$ cat src/rtl/id_ex_stage.sv
// ID/EX pipeline stage: holds one decoded instruction behind a valid/ready handshake,
// forwards from EX/MEM and MEM/WB, stalls on load-use and selects the ALU operands.
module id_ex_stage #(
  parameter int XLEN = 32
) (
  input  logic            clk,
  input  logic            rst_n,
  input  logic            valid_i,
  output logic            ready_o,
  input  logic [XLEN-1:0] pc_i,
  input  logic [XLEN-1:0] rs1_data_i,
  input  logic [XLEN-1:0] rs2_data_i,
  input  logic [XLEN-1:0] imm_i,
  input  logic [4:0]      rs1_addr_i,
  input  logic [4:0]      rs2_addr_i,
  input  logic [4:0]      rd_addr_i,
  input  logic [3:0]      alu_op_i,
  input  logic [1:0]      src1_sel_i,
  input  logic [1:0]      src2_sel_i,
  input  logic            reg_write_i,
  input  logic            mem_read_i,
  input  logic            flush_i,
  input  logic            ready_i,
  input  logic [4:0]      exm_rd_i,
  input  logic            exm_reg_write_i,
  input  logic            exm_mem_read_i,
  input  logic [XLEN-1:0] exm_result_i,
  input  logic [4:0]      mwb_rd_i,
  input  logic            mwb_reg_write_i,
  input  logic [XLEN-1:0] mwb_result_i,
  output logic            valid_o,
  output logic [XLEN-1:0] operand1_o,
  output logic [XLEN-1:0] operand2_o,
  output logic [3:0]      alu_op_o,
  output logic [XLEN-1:0] store_data_o,
  output logic [4:0]      rd_addr_o,
  output logic            reg_write_o,
  output logic            mem_read_o,
  output logic [XLEN-1:0] pc_o,
  output logic            hazard_o
);

  logic            valid_q;
  logic [XLEN-1:0] pc_q, rs1_data_q, rs2_data_q, imm_q;
  logic [4:0]      rs1_q, rs2_q, rd_q;
  logic [3:0]      alu_op_q;
  logic [1:0]      src1_sel_q, src2_sel_q;
  logic            reg_write_q, mem_read_q;

  logic            hazard;
  logic            load;
  logic [XLEN-1:0] fwd1, fwd2;

  assign hazard  = valid_q && exm_mem_read_i && exm_reg_write_i && (exm_rd_i != 5'd0) &&
                   ((exm_rd_i == rs1_q) || (exm_rd_i == rs2_q));
  assign ready_o = !hazard && (!valid_q || ready_i);
  assign load    = valid_i && ready_o;

  // A beat accepted during a flush is dropped; upstream is flushed alongside us.
  always_ff @(posedge clk or negedge rst_n) begin
    if (!rst_n) begin
      valid_q     <= 1'b0;
      pc_q        <= '0;
      rs1_data_q  <= '0;
      rs2_data_q  <= '0;
      imm_q       <= '0;
      rs1_q       <= '0;
      rs2_q       <= '0;
      rd_q        <= '0;
      alu_op_q    <= '0;
      src1_sel_q  <= '0;
      src2_sel_q  <= '0;
      reg_write_q <= 1'b0;
      mem_read_q  <= 1'b0;
    end else begin
      if (flush_i)
        valid_q <= 1'b0;
      else if (load)
        valid_q <= 1'b1;
      else if (valid_q && ready_i && !hazard)
        valid_q <= 1'b0;
      if (load && !flush_i) begin
        pc_q        <= pc_i;
        rs1_data_q  <= rs1_data_i;
        rs2_data_q  <= rs2_data_i;
        imm_q       <= imm_i;
        rs1_q       <= rs1_addr_i;
        rs2_q       <= rs2_addr_i;
        rd_q        <= rd_addr_i;
        alu_op_q    <= alu_op_i;
        src1_sel_q  <= src1_sel_i;
        src2_sel_q  <= src2_sel_i;
        reg_write_q <= reg_write_i;
        mem_read_q  <= mem_read_i;
      end
    end
  end

  // The younger result in EX/MEM wins over MEM/WB; x0 is never forwarded.
  always_comb begin
    fwd1 = rs1_data_q;
    if (rs1_q != 5'd0 && exm_reg_write_i && exm_rd_i == rs1_q)
      fwd1 = exm_result_i;
    else if (rs1_q != 5'd0 && mwb_reg_write_i && mwb_rd_i == rs1_q)
      fwd1 = mwb_result_i;
  end

  always_comb begin
    fwd2 = rs2_data_q;
    if (rs2_q != 5'd0 && exm_reg_write_i && exm_rd_i == rs2_q)
      fwd2 = exm_result_i;
    else if (rs2_q != 5'd0 && mwb_reg_write_i && mwb_rd_i == rs2_q)
      fwd2 = mwb_result_i;
  end

  always_comb begin
    operand1_o = '0;
    if (!src1_sel_q[1])
      operand1_o = src1_sel_q[0] ? pc_q : fwd1;
  end

  always_comb begin
    operand2_o = '0;
    case (src2_sel_q)
      2'b00:   operand2_o = fwd2;
      2'b01:   operand2_o = imm_q;
      2'b10:   operand2_o = {{(XLEN-3){1'b0}}, 3'd4};
      default: operand2_o = '0;
    endcase
  end

  assign store_data_o = fwd2;
  assign valid_o      = valid_q && !hazard;
  assign hazard_o     = hazard;
  assign alu_op_o     = alu_op_q;
  assign rd_addr_o    = rd_q;
  assign reg_write_o  = reg_write_q;
  assign mem_read_o   = mem_read_q;
  assign pc_o         = pc_q;

endmodule

$ cat config.mk
export PLATFORM = asap7
export DESIGN_NAME = id_ex_stage
export DESIGN_NICKNAME = d
export VERILOG_FILES = /design/src/rtl/id_ex_stage.sv
export SDC_FILE = /design/constraint.sdc
export NUM_CORES = 1
export LEC_CHECK = 0
export BUFFER_PORTS_ARGS = -buffer_cell BUFx2_ASAP7_75t_R
export CAP_MARGIN = 15
export CORE_ASPECT_RATIO = 1.25
export CORE_UTILIZATION = 52
export CORNER = TC
export DETAILED_ROUTE_END_ITERATION = 8
export MAX_ROUTING_LAYER = M5
export PLACE_DENSITY = 0.89
export REMOVE_ABC_BUFFERS = 1
export SYNTH_ARGS = -nofsm -noshare
export SYNTH_HDL_FRONTEND = slang
export SYNTH_SLANG_ARGS = --single-unit
export TNS_END_PERCENT = 10
$ cat constraint.sdc
# times in ps, capacitances in fF
create_clock -name clk -period 390 [get_ports clk]
set_clock_uncertainty 10 [all_clocks]
set_input_delay 58.5 -clock clk [delete_from_list [all_inputs] [get_ports clk]]
set_output_delay 58.5 -clock clk [all_outputs]
set_load 2 [all_outputs]
* Yosys cells after proc, flatten, opt, wreduce, memory -nomap -nowiden
Cells that the tools add are included.
Operators by class: $add $sub $neg 0, multiply operators 0, divide/modulo/power cells 0, $lt $le $gt $ge 0, equal/unequal tests 6, shift-type cells 0, multiplexer cells 10, bitwise operators 0, reductions and logical operators 28
Operators with widths (number):
- $mux W32 | 6
- $pmux W32 S3 | 1
- $eq A5 B5 Y1 | 4
- $logic_and A1 B1 Y1 | 18
- $reduce_bool A5 Y1 | 3
- $logic_not A1 Y1 | 3
- $mux W1 | 3
- $reduce_bool A3 Y1 | 1
- $eq A2 B1 Y1 const B | 1
- $eq A2 B2 Y1 const B | 1
- $logic_not A2 Y1 | 1
- $logic_or A1 B1 Y1 | 2
Word-level totals: bits in registers 154, bits in latches 0, RAM bits 0, memory bits (read-only) 0, bits of input ports 235, output and inout bits 142, memories kept 0

* Depth between registers and ports, before layout
Gate-level depths: netlist of run 1.
word-level depth 9, depth in mapped cells 7

* Least setup slack after synthesis of run 1
OpenSTA, ideal clock, no wires.
kind register -> output, from reg rs1_q[2], to out operand1_o[0], arrival time 302.2 ps, required time 321.5 ps, setup slack 19.3 ps, stages on the path, launching flop included 8, path buffers 2, cells stage by stage DFFASRHQNx1 > XNOR2x2 > OR5x1 > BUFx2 > OR2x2 > BUFx3 > OA211x2 > AO221x1
Between the ends: word-level cells in the longest chain between the ends 7, elaborated cells between the ends (all ways) 11, classes of those cells 2 x eq/ne; 4 x mux; 5 x reduce/logical
RTL lines:
- start: declaration | RTL line 45 | logic [4:0] rs1_q, rs2_q, rd_q;
- start signal: assignment | RTL line 87 | rs1_q <= rs1_addr_i;
- $reduce_bool A5 Y1 | RTL line 102, 104
- $logic_and A1 B1 Y1 (2 in series) | RTL line 104 | else if (rs1_q != 5'd0 && mwb_reg_write_i && mwb_rd_i == rs1_q)
- $mux W32 | RTL line 104
- $mux W32 (*) | RTL line 102 | if (rs1_q != 5'd0 && exm_reg_write_i && exm_rd_i == rs1_q)
- $mux W32 (*) | RTL line 119 | operand1_o = src1_sel_q[0] ? pc_q : fwd1;
- $mux W32 (*) | RTL line 118 | if (!src1_sel_q[1])
- end: declaration | RTL line 32 | output logic [XLEN-1:0] operand1_o,
Mark *: on every way between the ends. The rest lies on a longest branch, timed or not.

* Worst setup path in the final report of run 1
from reg rs2_q[0], to out store_data_o[6]
Between the ends: word-level cells in the longest chain between the ends 5, elaborated cells between the ends (all ways) 9, classes of those cells 2 x eq/ne; 2 x mux; 5 x reduce/logical
RTL lines:
- start: declaration | RTL line 45
- start signal: assignment | RTL line 88 | rs2_q <= rs2_addr_i;
- $reduce_bool A5 Y1 | RTL line 110, 112
- $logic_and A1 B1 Y1 (2 in series) | RTL line 112 | else if (rs2_q != 5'd0 && mwb_reg_write_i && mwb_rd_i == rs2_q)
- $mux W32 | RTL line 112
- $mux W32 (*) | RTL line 110 | if (rs2_q != 5'd0 && exm_reg_write_i && exm_rd_i == rs2_q)
- end: declaration | RTL line 35 | output logic [XLEN-1:0] store_data_o,
Marks and branches as above.

==> impl_metrics.ini, run 1 <==
[clock_tree]
insertion_delay_ps = 87
ctsLongestPathBuffers = 2
cts_buffers = 17
cts.sinks = 154
clk_pin_slew_ps = 16
cts_tree = done
htreeDepth = 4
cts_root_buffer = BUFx4

[flow_run]
maxCapViolations = 0

[die]
core_um2 = 264
core.rowCount = 67
fp.dieW_um = 16.6
fp.dieH_um = 20.3
die_area_um2 = 338
ios = 377
initial_core_util = 0.529

[critical_path]
slowest_delay_ps = 71
cp_max_fo = 15
crit_slowest_cell = DFFASRHQNx1
r2r_cells = 7
worst-path-buf-inv = 2
end_kind = output pin
required_ps = 322
cp_cell_sequence = XNOR2x2, OR5x1, OR3x1, BUFx5, OR2x2, OA21x2, BUFx2
reg2reg_from = rs1_q[2]
worstSetupPathType = reg -> out
worstPathArrival_ps = 420
r2r_end = imm_q[6]
critical_path.startpoint_type = flip-flop
reg2reg_slack_ps = 10
cpLargestDelayFamily = simple AND/OR/NAND/NOR gates

[pwr]
clkPwrFrac = 0.247
pwr-share-seq = 0.318
p_total_w = 0.00159
p_int_w = 0.00104
ir_drop_v = 0.00364
p_sw_frac = 0.345
power.switching_w = 0.000548
powerDensity_nw_per_um2 = 8180
power.leakage_nw = 152
p_comb_frac = 0.435

[global_route]
grt_pass1_wl_um = 6940
grt_pass1_vias = 13200
track_usage = 0.209
grt_max_degree = 77
grt.overflow.total = 0

[synth]
syn_avg_cell_area_um2 = 0.131
syn-cell-area_um2 = 139
synth.distinct_cells = 27
synthAdderAreaFrac = 0
synth-seq-cells = 154
synth_xor_area_frac = 0.0230
ys_warn_count = 1
synth_comb_area_leader = compound AO/OA/AOI/OAI gates
synth_async_sr_flop_share = 1.00
yosysTopAreaCellShare = 0.419
synth.area.top_cells = DFFASRHQNx1 (42%), AO21x1 (10%), AND3x1 (9.6%), AO221x1 (6.5%), INVx1 (4.9%)
synthFlopType = DFFASRHQNx1
seq_area_frac_synth = 0.419
yosys.area.top_type = DFFASRHQNx1
yosys.area_share.simple = 0.161
synthCells = 1063
synth_compound_area_frac = 0.289

[placement]
portBuffers = 376
gp_congestion = 0.643
pre_cts_slack_ps = -10.1
dp_hpwl_um = 3140

[sta]
tightestPinTransition_ps = 179
fmax_ghz = 2.05
slew-limit-headroom = 0.440
final_max_slew_viol_count = 0
hold_viol_final = 0
setup_ws_ps = -98.3
finalCriticalPeriod_ps = 488
setup_viol = 99
finalCritPeriodShare = 1.25
rsz0062_at_grt = true

[detailed_routing]
drt_iter0_markers = 462
antenna_left = 0
wirelength_um = 4650
dr.pass1.iters = 4
dr_total_vias = 14200
remaining_drc_errors = 0
wl_per_cell_um = 2.49
viasPerCell = 7.60

[layout]
layout.cells.most_common = BUFx2
layout.nets = 1957
layout-drive-gt1-share = 0.464
final_cell_mix = BUFx2 (456), AO21x1 (167), INVx1 (156), DFFASRHQNx1 (154), TIEHIx1 (154)
area_growth_pct = 39.5
n_antenna_cell = 0

[hold_path]
hold_class = in -> async

[outcome]
violations = negative setup slack
status = complete, but fails checks
==> how the worst max path moves through the flow <==
| stage | end | from | cells after the start | slack [ps] |
|---|---|---|---|---|
| after floorplan | rs1_data_q[0] | rs1_q[4] | 5 | -339 |
| after global placement | operand2_o[2] | exm_rd_i[4] | 8 | -8 |
| after detailed placement | operand2_o[2] | rs2_q[4] | 7 | -10 |
| after CTS | operand2_o[6] | rs2_q[0] | 7 | -91 |
| after global routing | store_data_o[0] | rs2_q[0] | 7 | -109 |
| final | store_data_o[6] | rs2_q[0] | 7 | -98 |
==> power by group through the flow <==
| stage | logic, W | clock network, W | registers [W] |
|---|---|---|---|
| after floorplan | 0.000387 | 0 | 0.000515 |
| after global placement | 0.000607 | 0 | 0.000511 |
| after detailed placement | 0.000612 | 0 | 0.000513 |
| after CTS | 0.000672 | 0.000393 | 0.000505 |
| after global routing | 0.000712 | 0.000407 | 0.000509 |
| final | 0.000692 | 0.000393 | 0.000505 |
==> cells by family (layout without fill, tap and decap cells) <==
family                 Yosys count  after routing
buffers and inverters          259            775
AO/OA/AOI/OAI                  383            383
AND/OR/NAND/NOR                246            246
other                            1            154
flip-flops                     154            154
XOR/XNOR                        20             20
==> stage by stage <==
step | TNS (ps) | instances | hold WS (ps) | area (um^2) | utilization
floorplan | -63066 | 1114 | 27.3 | 138 | -
global placement | -54.2 | 1671 | 59.5 | 175 | 0.664
detailed placement | -175 | 1671 | 59.4 | 175 | 0.664
CTS | -8251 | 1863 | 6.44 | 193 | 0.733
global route | -9836 | 1866 | 2.86 | 194 | 0.737
finish | -8684 | 1866 | 6.24 | 194 | 0.737
==> worst register-to-register path: stages, from the launching register on <==
cell         delay [ps]
DFFASRHQNx1          72
XNOR2x2              42
OR5x1                52
BUFx3                25
AO21x2               37
NAND2x2              26
BUFx10               38
AO21x1               58
==> what timing repair did <==
item,in CTS,in global routing
setup buffers,5,1
hold buffers,158,0
cloned,0,2
gates resized for setup,98,17
endpoints found under the hold margin,194,0
setup endpoints to repair,99,120
pin swaps,48,10
==> flip-flops by register name (all words and copies together) (netlist names) <==
signal	cells
src2_sel_q	2
pc_o	32
mem_read_o	1
rs2_data_q	32
src1_sel_q	2
imm_q	32
rs2_q	5
reg_write_o	1
rd_addr_o	5
alu_op_o	4
rs1_data_q	32
rs1_q	5
valid_q	1
==> metal layers <==
| metal | wire, um | vias to the layer above | track usage |
|---|---|---|---|
| M7 | 0 | - | - |
| M6 | 0 | 0 | - |
| M5 | 336 | 0 | 0.0650 |
| M4 | 785 | 349 | 0.0600 |
| M3 | 2260 | 1803 | 0.335 |
| M2 | 1270 | 7151 | 0.327 |
| M1 | - | 4886 | - |
==> synthesized netlist by cell type, types with 5 or more instances <==
cell and n:
OAI21x1 32, AO221x1 62, XNOR2x2 18, DFFASRHQNx1 154
AND3x1 153, OA21x2 66, AND2x2 6, BUFx6f 6
AND4x1 31, AO21x2 21, AO21x1 167, OA211x2 33
BUFx3 21, OR2x2 35, INVx1 157, OR5x1 5
BUFx2 75
==> cell type report <==
cell class                      instances  area (um^2)
Timing Repair Buffer                  589         47.9
Tie cell                              154         6.74
Multi-Input combinational cell        649         66.1
Inverter                              157         6.90
Clock buffer                           22         3.99
Tap cell                              134         3.91
Fill cell                            1116         69.3
Clock inverter                          7        0.525
Sequential cell                       154         58.4
No activity file was read; power rests on OpenSTA's default activity.
==> run 2, diff against run 1 <==
--- a/config.mk
+++ b/config.mk
@@ -14,7 +14,8 @@
 export MAX_ROUTING_LAYER = M5
 export PLACE_DENSITY = 0.89
 export REMOVE_ABC_BUFFERS = 1
+export SETUP_SLACK_MARGIN = 40.0
 export SYNTH_ARGS = -nofsm -noshare
 export SYNTH_HDL_FRONTEND = slang
 export SYNTH_SLANG_ARGS = --single-unit
-export TNS_END_PERCENT = 10
+export TNS_END_PERCENT = 1
==> run 2 against run 1 <==
The run still ends with negative setup slack unresolved. Critical path depth stayed put. Largest power group unchanged. Critical path type unchanged. Die area stayed put. First-iteration DRC count is 10% lower. Critical endpoint is now operand2_o[15]. Highest routed layer unchanged.
==> impl_metrics.ini, run 2 (synthesis gave the netlist of run 1 again) <==
[outcome]
status = complete, but fails checks
violations = negative setup slack

[placement]
dp_cells = 1671
portBuffers = 376
gp_congestion = 0.643
dp_hpwl_um = 3140

[layout]
final_cell_mix = BUFx2 (441), AO21x1 (167), INVx1 (156), DFFASRHQNx1 (154), TIEHIx1 (154)
layout.nets = 1954
seqCellArea_um2 = 58.4
n_antenna_cell = 0
area_growth_pct = 40.1
layout.cells.most_common = BUFx2
nFillCells = 1095
multi_input_area_um2 = 65.9
layout-drive-gt1-share = 0.462
layout.cells.non_filler = 1863

[critical_path]
critical_path.startpoint_type = flip-flop
required_ps = 322
worstPathArrival_ps = 421
cp_max_fo = 30
end_kind = output pin
reg2reg_slack_ps = 8
worstSetupPathType = reg -> out

[sta]
setup_ws_ps = -99.7
holdWs_ps = 6.96
finalCritPeriodShare = 1.26
setup_viol = 99
rsz0062_at_grt = true
hold_viol_final = 0
finalCriticalPeriod_ps = 490
final_max_slew_viol_count = 0
fmax_ghz = 2.04
tightestPinTransition_ps = 168
slew-limit-headroom = 0.475

[global_route]
grt_pass1_wl_um = 6920
track_usage = 0.209
grt.overflow.total = 0
grt_pass1_vias = 13200
grt_max_degree = 77

[detailed_routing]
wl_m2_um = 1280
remaining_drc_errors = 0
m4WireLength_um = 767
dr_wl_m3_um = 2250
antenna_left = 0
dr_total_vias = 14200
drt_iter0_markers = 415
viasPerCell = 7.64
wl_per_cell_um = 2.48
dr.pass1.iters = 5
wirelength_um = 4630

[die]
ios = 377
fp.dieH_um = 20.3
die_area_um2 = 338
core_um2 = 264
fp.dieW_um = 16.6
initial_core_util = 0.529
core.rowCount = 67

[clock_tree]
cts_root_buffer = BUFx4
clk_pin_slew_ps = 16
htreeDepth = 4
cts.sinks = 154
insertion_delay_ps = 86
ctsLongestPathBuffers = 2
cts_tree = done
cts_buffers = 17

[pwr]
powerDensity_nw_per_um2 = 8210
ir_drop_v = 0.00348
power.leakage_nw = 154

[hold_path]
hold_class = in -> async

[flow_run]
maxCapViolations = 0
-- run 2: metrics by stage --
stage	setup TNS (ps)	utilization	power (W)	setup WS, ps	area, um^2
finish	-8510	0.740	0.00160	-99.7	195
global route	-9599	0.740	0.00164	-113	195
CTS	-8231	0.735	0.00157	-91.0	194
detailed placement	-175	0.664	0.00113	-10.1	175
global placement	-54.2	0.664	0.00112	-7.93	175
floorplan	-63066	-	0.000902	-339	138
-- run 2: layout make-up --
type | count | area share
sequential | 154 | 0.299
multi-input combinational | 649 | 0.338
timing repair buffer | 586 | 0.250
inverter | 157 | 0.0353
clock buffer | 22 | 0.0205
tie | 154 | 0.0345
clock inverter | 7 | 0.00269
tap | 134 | 0.0200
-- run 2: metal layers --
metal  vias to the layer above  share of wire  global-route usage
M1                        4881              -                   -
M2                        7222           0.28               0.325
M3                        1793           0.49               0.337
M4                         340           0.17              0.0592
M5                           0          0.071              0.0630
M6                           0              0                   -
M7                           -              0                   -
-- run 2: critical path: stages, from the launching register on --
cell and delay, ps:
DFFASRHQNx1 71, XNOR2x2 41, OR5x1 61, NOR3x1 31, BUFx6f 32, AND4x1 37, AO221x1 22, BUFx3 21
-- run 2: report_power, final --
part           internal, W  switching, W  total (W)
Combinational     0.000371      0.000334   0.000705
Clock             0.000215      0.000178   0.000393
Sequential        0.000468     0.0000376   0.000505
-- run 2: path summary, 6_finish.rpt --
check | endpoint | cells past startpoint | startpoint
max | operand2_o[15] | 7 | rs2_q[0]
min | rs2_data_q[25] | 3 | rst_n
max reg2reg | rs1_data_q[18] | 7 | rs1_q[2]
min reg2reg | rs2_data_q[13] | 2 | rs2_data_q[13]
max in group asynchronous | rs1_data_q[0] | 4 | rst_n
min in group clk | rs2_q[1] | 4 | rs2_addr_i[1]
-- run 2: repair_timing --
action                     CTS  global route
hold buffers               158             0
setup buffers                5             0
setup endpoints to repair  252           252
gates resized for setup    105            40
pin swaps                  156           106
hold endpoints to repair   194             0
==> run 3, diff against run 2 <==
--- a/config.mk
+++ b/config.mk
@@ -8,6 +8,7 @@
 export BUFFER_PORTS_ARGS = -buffer_cell BUFx2_ASAP7_75t_R
 export CAP_MARGIN = 15
 export CORE_ASPECT_RATIO = 1.25
+export CORE_MARGIN = 2
 export CORE_UTILIZATION = 52
 export CORNER = TC
 export DETAILED_ROUTE_END_ITERATION = 8
==> constraint.sdc (replaced) <==
# times in ps, capacitances in fF
create_clock -name clk -period 390 [get_ports clk]
set_clock_uncertainty 10 [all_clocks]
set_input_delay 19.5 -clock clk [delete_from_list [all_inputs] [get_ports clk]]
set_output_delay 19.5 -clock clk [all_outputs]
set_load 2 [all_outputs]
==> run 3 against run 2 <==
The run still ends with negative setup slack unresolved. Die area grew 23%. Routed wire length grew 36%. Non-clock buffer count grew 303. Sequential share of layout area shrank 3.0 points.
==> impl_metrics.ini, run 3 (synthesis gave the netlist of run 1 again) <==
[clock_tree]
cts_root_buffer = BUFx4
cts.sinks = 154
insertion_delay_ps = 85
cts_buffers = 17
htreeDepth = 4
clk_pin_slew_ps = 18
ctsLongestPathBuffers = 2
cts_tree = done

[pwr]
ir_drop_v = 0.00374
power.leakage_nw = 173
p_total_w = 0.00168
powerDensity_nw_per_um2 = 7760

[die]
initial_core_util = 0.529
ios = 377
core.rowCount = 67
die_area_um2 = 416
fp.dieH_um = 22.3
fp.dieW_um = 18.6
core_um2 = 264

[sta]
holdWs_ps = 5.44
setup_ws_ps = -80.2
hold_viol_final = 0
slew-limit-headroom = 0.383
tns_ps = -5578
fmax_ghz = 2.13
finalCriticalPeriod_ps = 470
final_max_slew_viol_count = 0
setup_viol = 110
finalCritPeriodShare = 1.21
rsz0062_at_grt = true
tightestPinTransition_ps = 197

[placement]
dp_hpwl_um = 3460
placed_area_um2 = 173
dp_cells = 1658
gp_congestion = 0.634
portBuffers = 376

[critical_path]
worstPathArrival_ps = 441
crit_slowest_cell = DFFASRHQNx1
required_ps = 361
cp_max_fo = 32
end_kind = output pin
slowest_delay_ps = 74
worstSetupPathType = reg -> out
cp_cell_sequence = XNOR2x2, OR5x1, NOR3x1, BUFx10, AND4x1, AO221x1, BUFx2
worst-path-buf-inv = 2
critical_path.startpoint_type = flip-flop
cpLargestDelayFamily = simple AND/OR/NAND/NOR gates

[global_route]
grt_pass1_vias = 14500
grt_max_degree = 82
grt.overflow.total = 0
track_usage = 0.205
grt_pass1_wl_um = 8270

[layout]
final_cell_area_um2 = 217
n_antenna_cell = 0
layout.nets = 2260
layout.cells.non_filler = 2172
layout-drive-gt1-share = 0.544
final_cell_mix = BUFx2 (813), AO21x1 (167), INVx1 (156), DFFASRHQNx1 (154), TIEHIx1 (154)
nFillCells = 859
layout.cells.most_common = BUFx2
area_growth_pct = 55.5

[detailed_routing]
wirelength_um = 6290
viasPerCell = 7.78
dr_total_vias = 16900
wl_per_cell_um = 2.90
remaining_drc_errors = 0
drt_iter0_markers = 582
dr.pass1.iters = 4
antenna_left = 0

[outcome]
violations = negative setup slack
status = complete, but fails checks

[hold_path]
hold_class = in -> reg

[flow_run]
maxCapViolations = 0
## run 3: changes by cell type in the layout (fill, tap and decap cells not counted), moves of 4 or more
| cell | delta |
|---|---|
| BUFx12f | +5 |
| BUFx2 | +372 |
| BUFx3 | -54 |
| BUFx6f | -22 |
| INVx3 | -4 |
| INVx5 | +4 |
## run 3: stage by stage
stage	worst slack, ps	util
3_3_place_gp	11.0	0.657
2_1_floorplan	-339	-
5_1_grt	-86.2	0.822
3_5_place_dp	3.31	0.657
4_1_cts	-59.1	0.781
6_report	-80.2	0.822
## run 3: tightest hold or removal path, cell delays in order
cell	delay, ps
BUFx2	15
BUFx2	17
BUFx2	17
BUFx2	17
AND3x1	14
AO21x1	18
## run 3: routing by layer
metal  vias to the layer above  track usage  wire, um
M4                         511       0.0676      1180
M5                           0       0.0696       562
M2                        8283        0.298      1480
M7                           -            -         0
M6                           0            -         0
M1                        5502            -         -
M3                        2597        0.333      3070
## run 3: path summary, 6_finish.rpt
path                          start       endpoint  slack (ps)  depth (start not counted)
min in group asynchronous     rst_n       rs2_q[2]          16                          5
setup / recovery           rs2_q[0]  operand2_o[0]         -80                          7
hold reg to reg            imm_q[2]       imm_q[2]          59                          2
max in group asynchronous     rst_n       pc_o[28]         277                          5
setup reg to reg           rs2_q[0]       pc_o[17]          -4                          8
hold / removal             pc_i[18]       pc_o[18]           5                          6
## run 3: repair_timing
item / in CTS / in global routing
gates resized for setup: 56 / 44
endpoints found under the hold margin: 195 / 129
setup buffers: 9 / 0
pin swaps: 146 / 105
hold buffers: 341 / 129
endpoints found under the setup margin: 224 / 253
cloned: 3 / 0
## run 3: area by class of cell
cell class / count / area, um^2 / share of cell area
inverters: 157 / 6.93 / 0.0320
clock inverters: 9 / 0.787 / 0.00363
flip-flops and latches: 154 / 58.4 / 0.269
clock buffers: 23 / 4.04 / 0.0186
well taps: 134 / 3.91 / 0.0180
repair buffers: 889 / 69.6 / 0.321
tie cells: 154 / 6.74 / 0.0311
multi-input cells: 652 / 66.4 / 0.306
## run 3: where the power goes
part           switching, W  leakage (nW)  internal, W
Combinational      0.000372           140     0.000387
Sequential        0.0000434          26.1     0.000468
Clock              0.000192          6.77     0.000219
Total              0.000608           173      0.00107
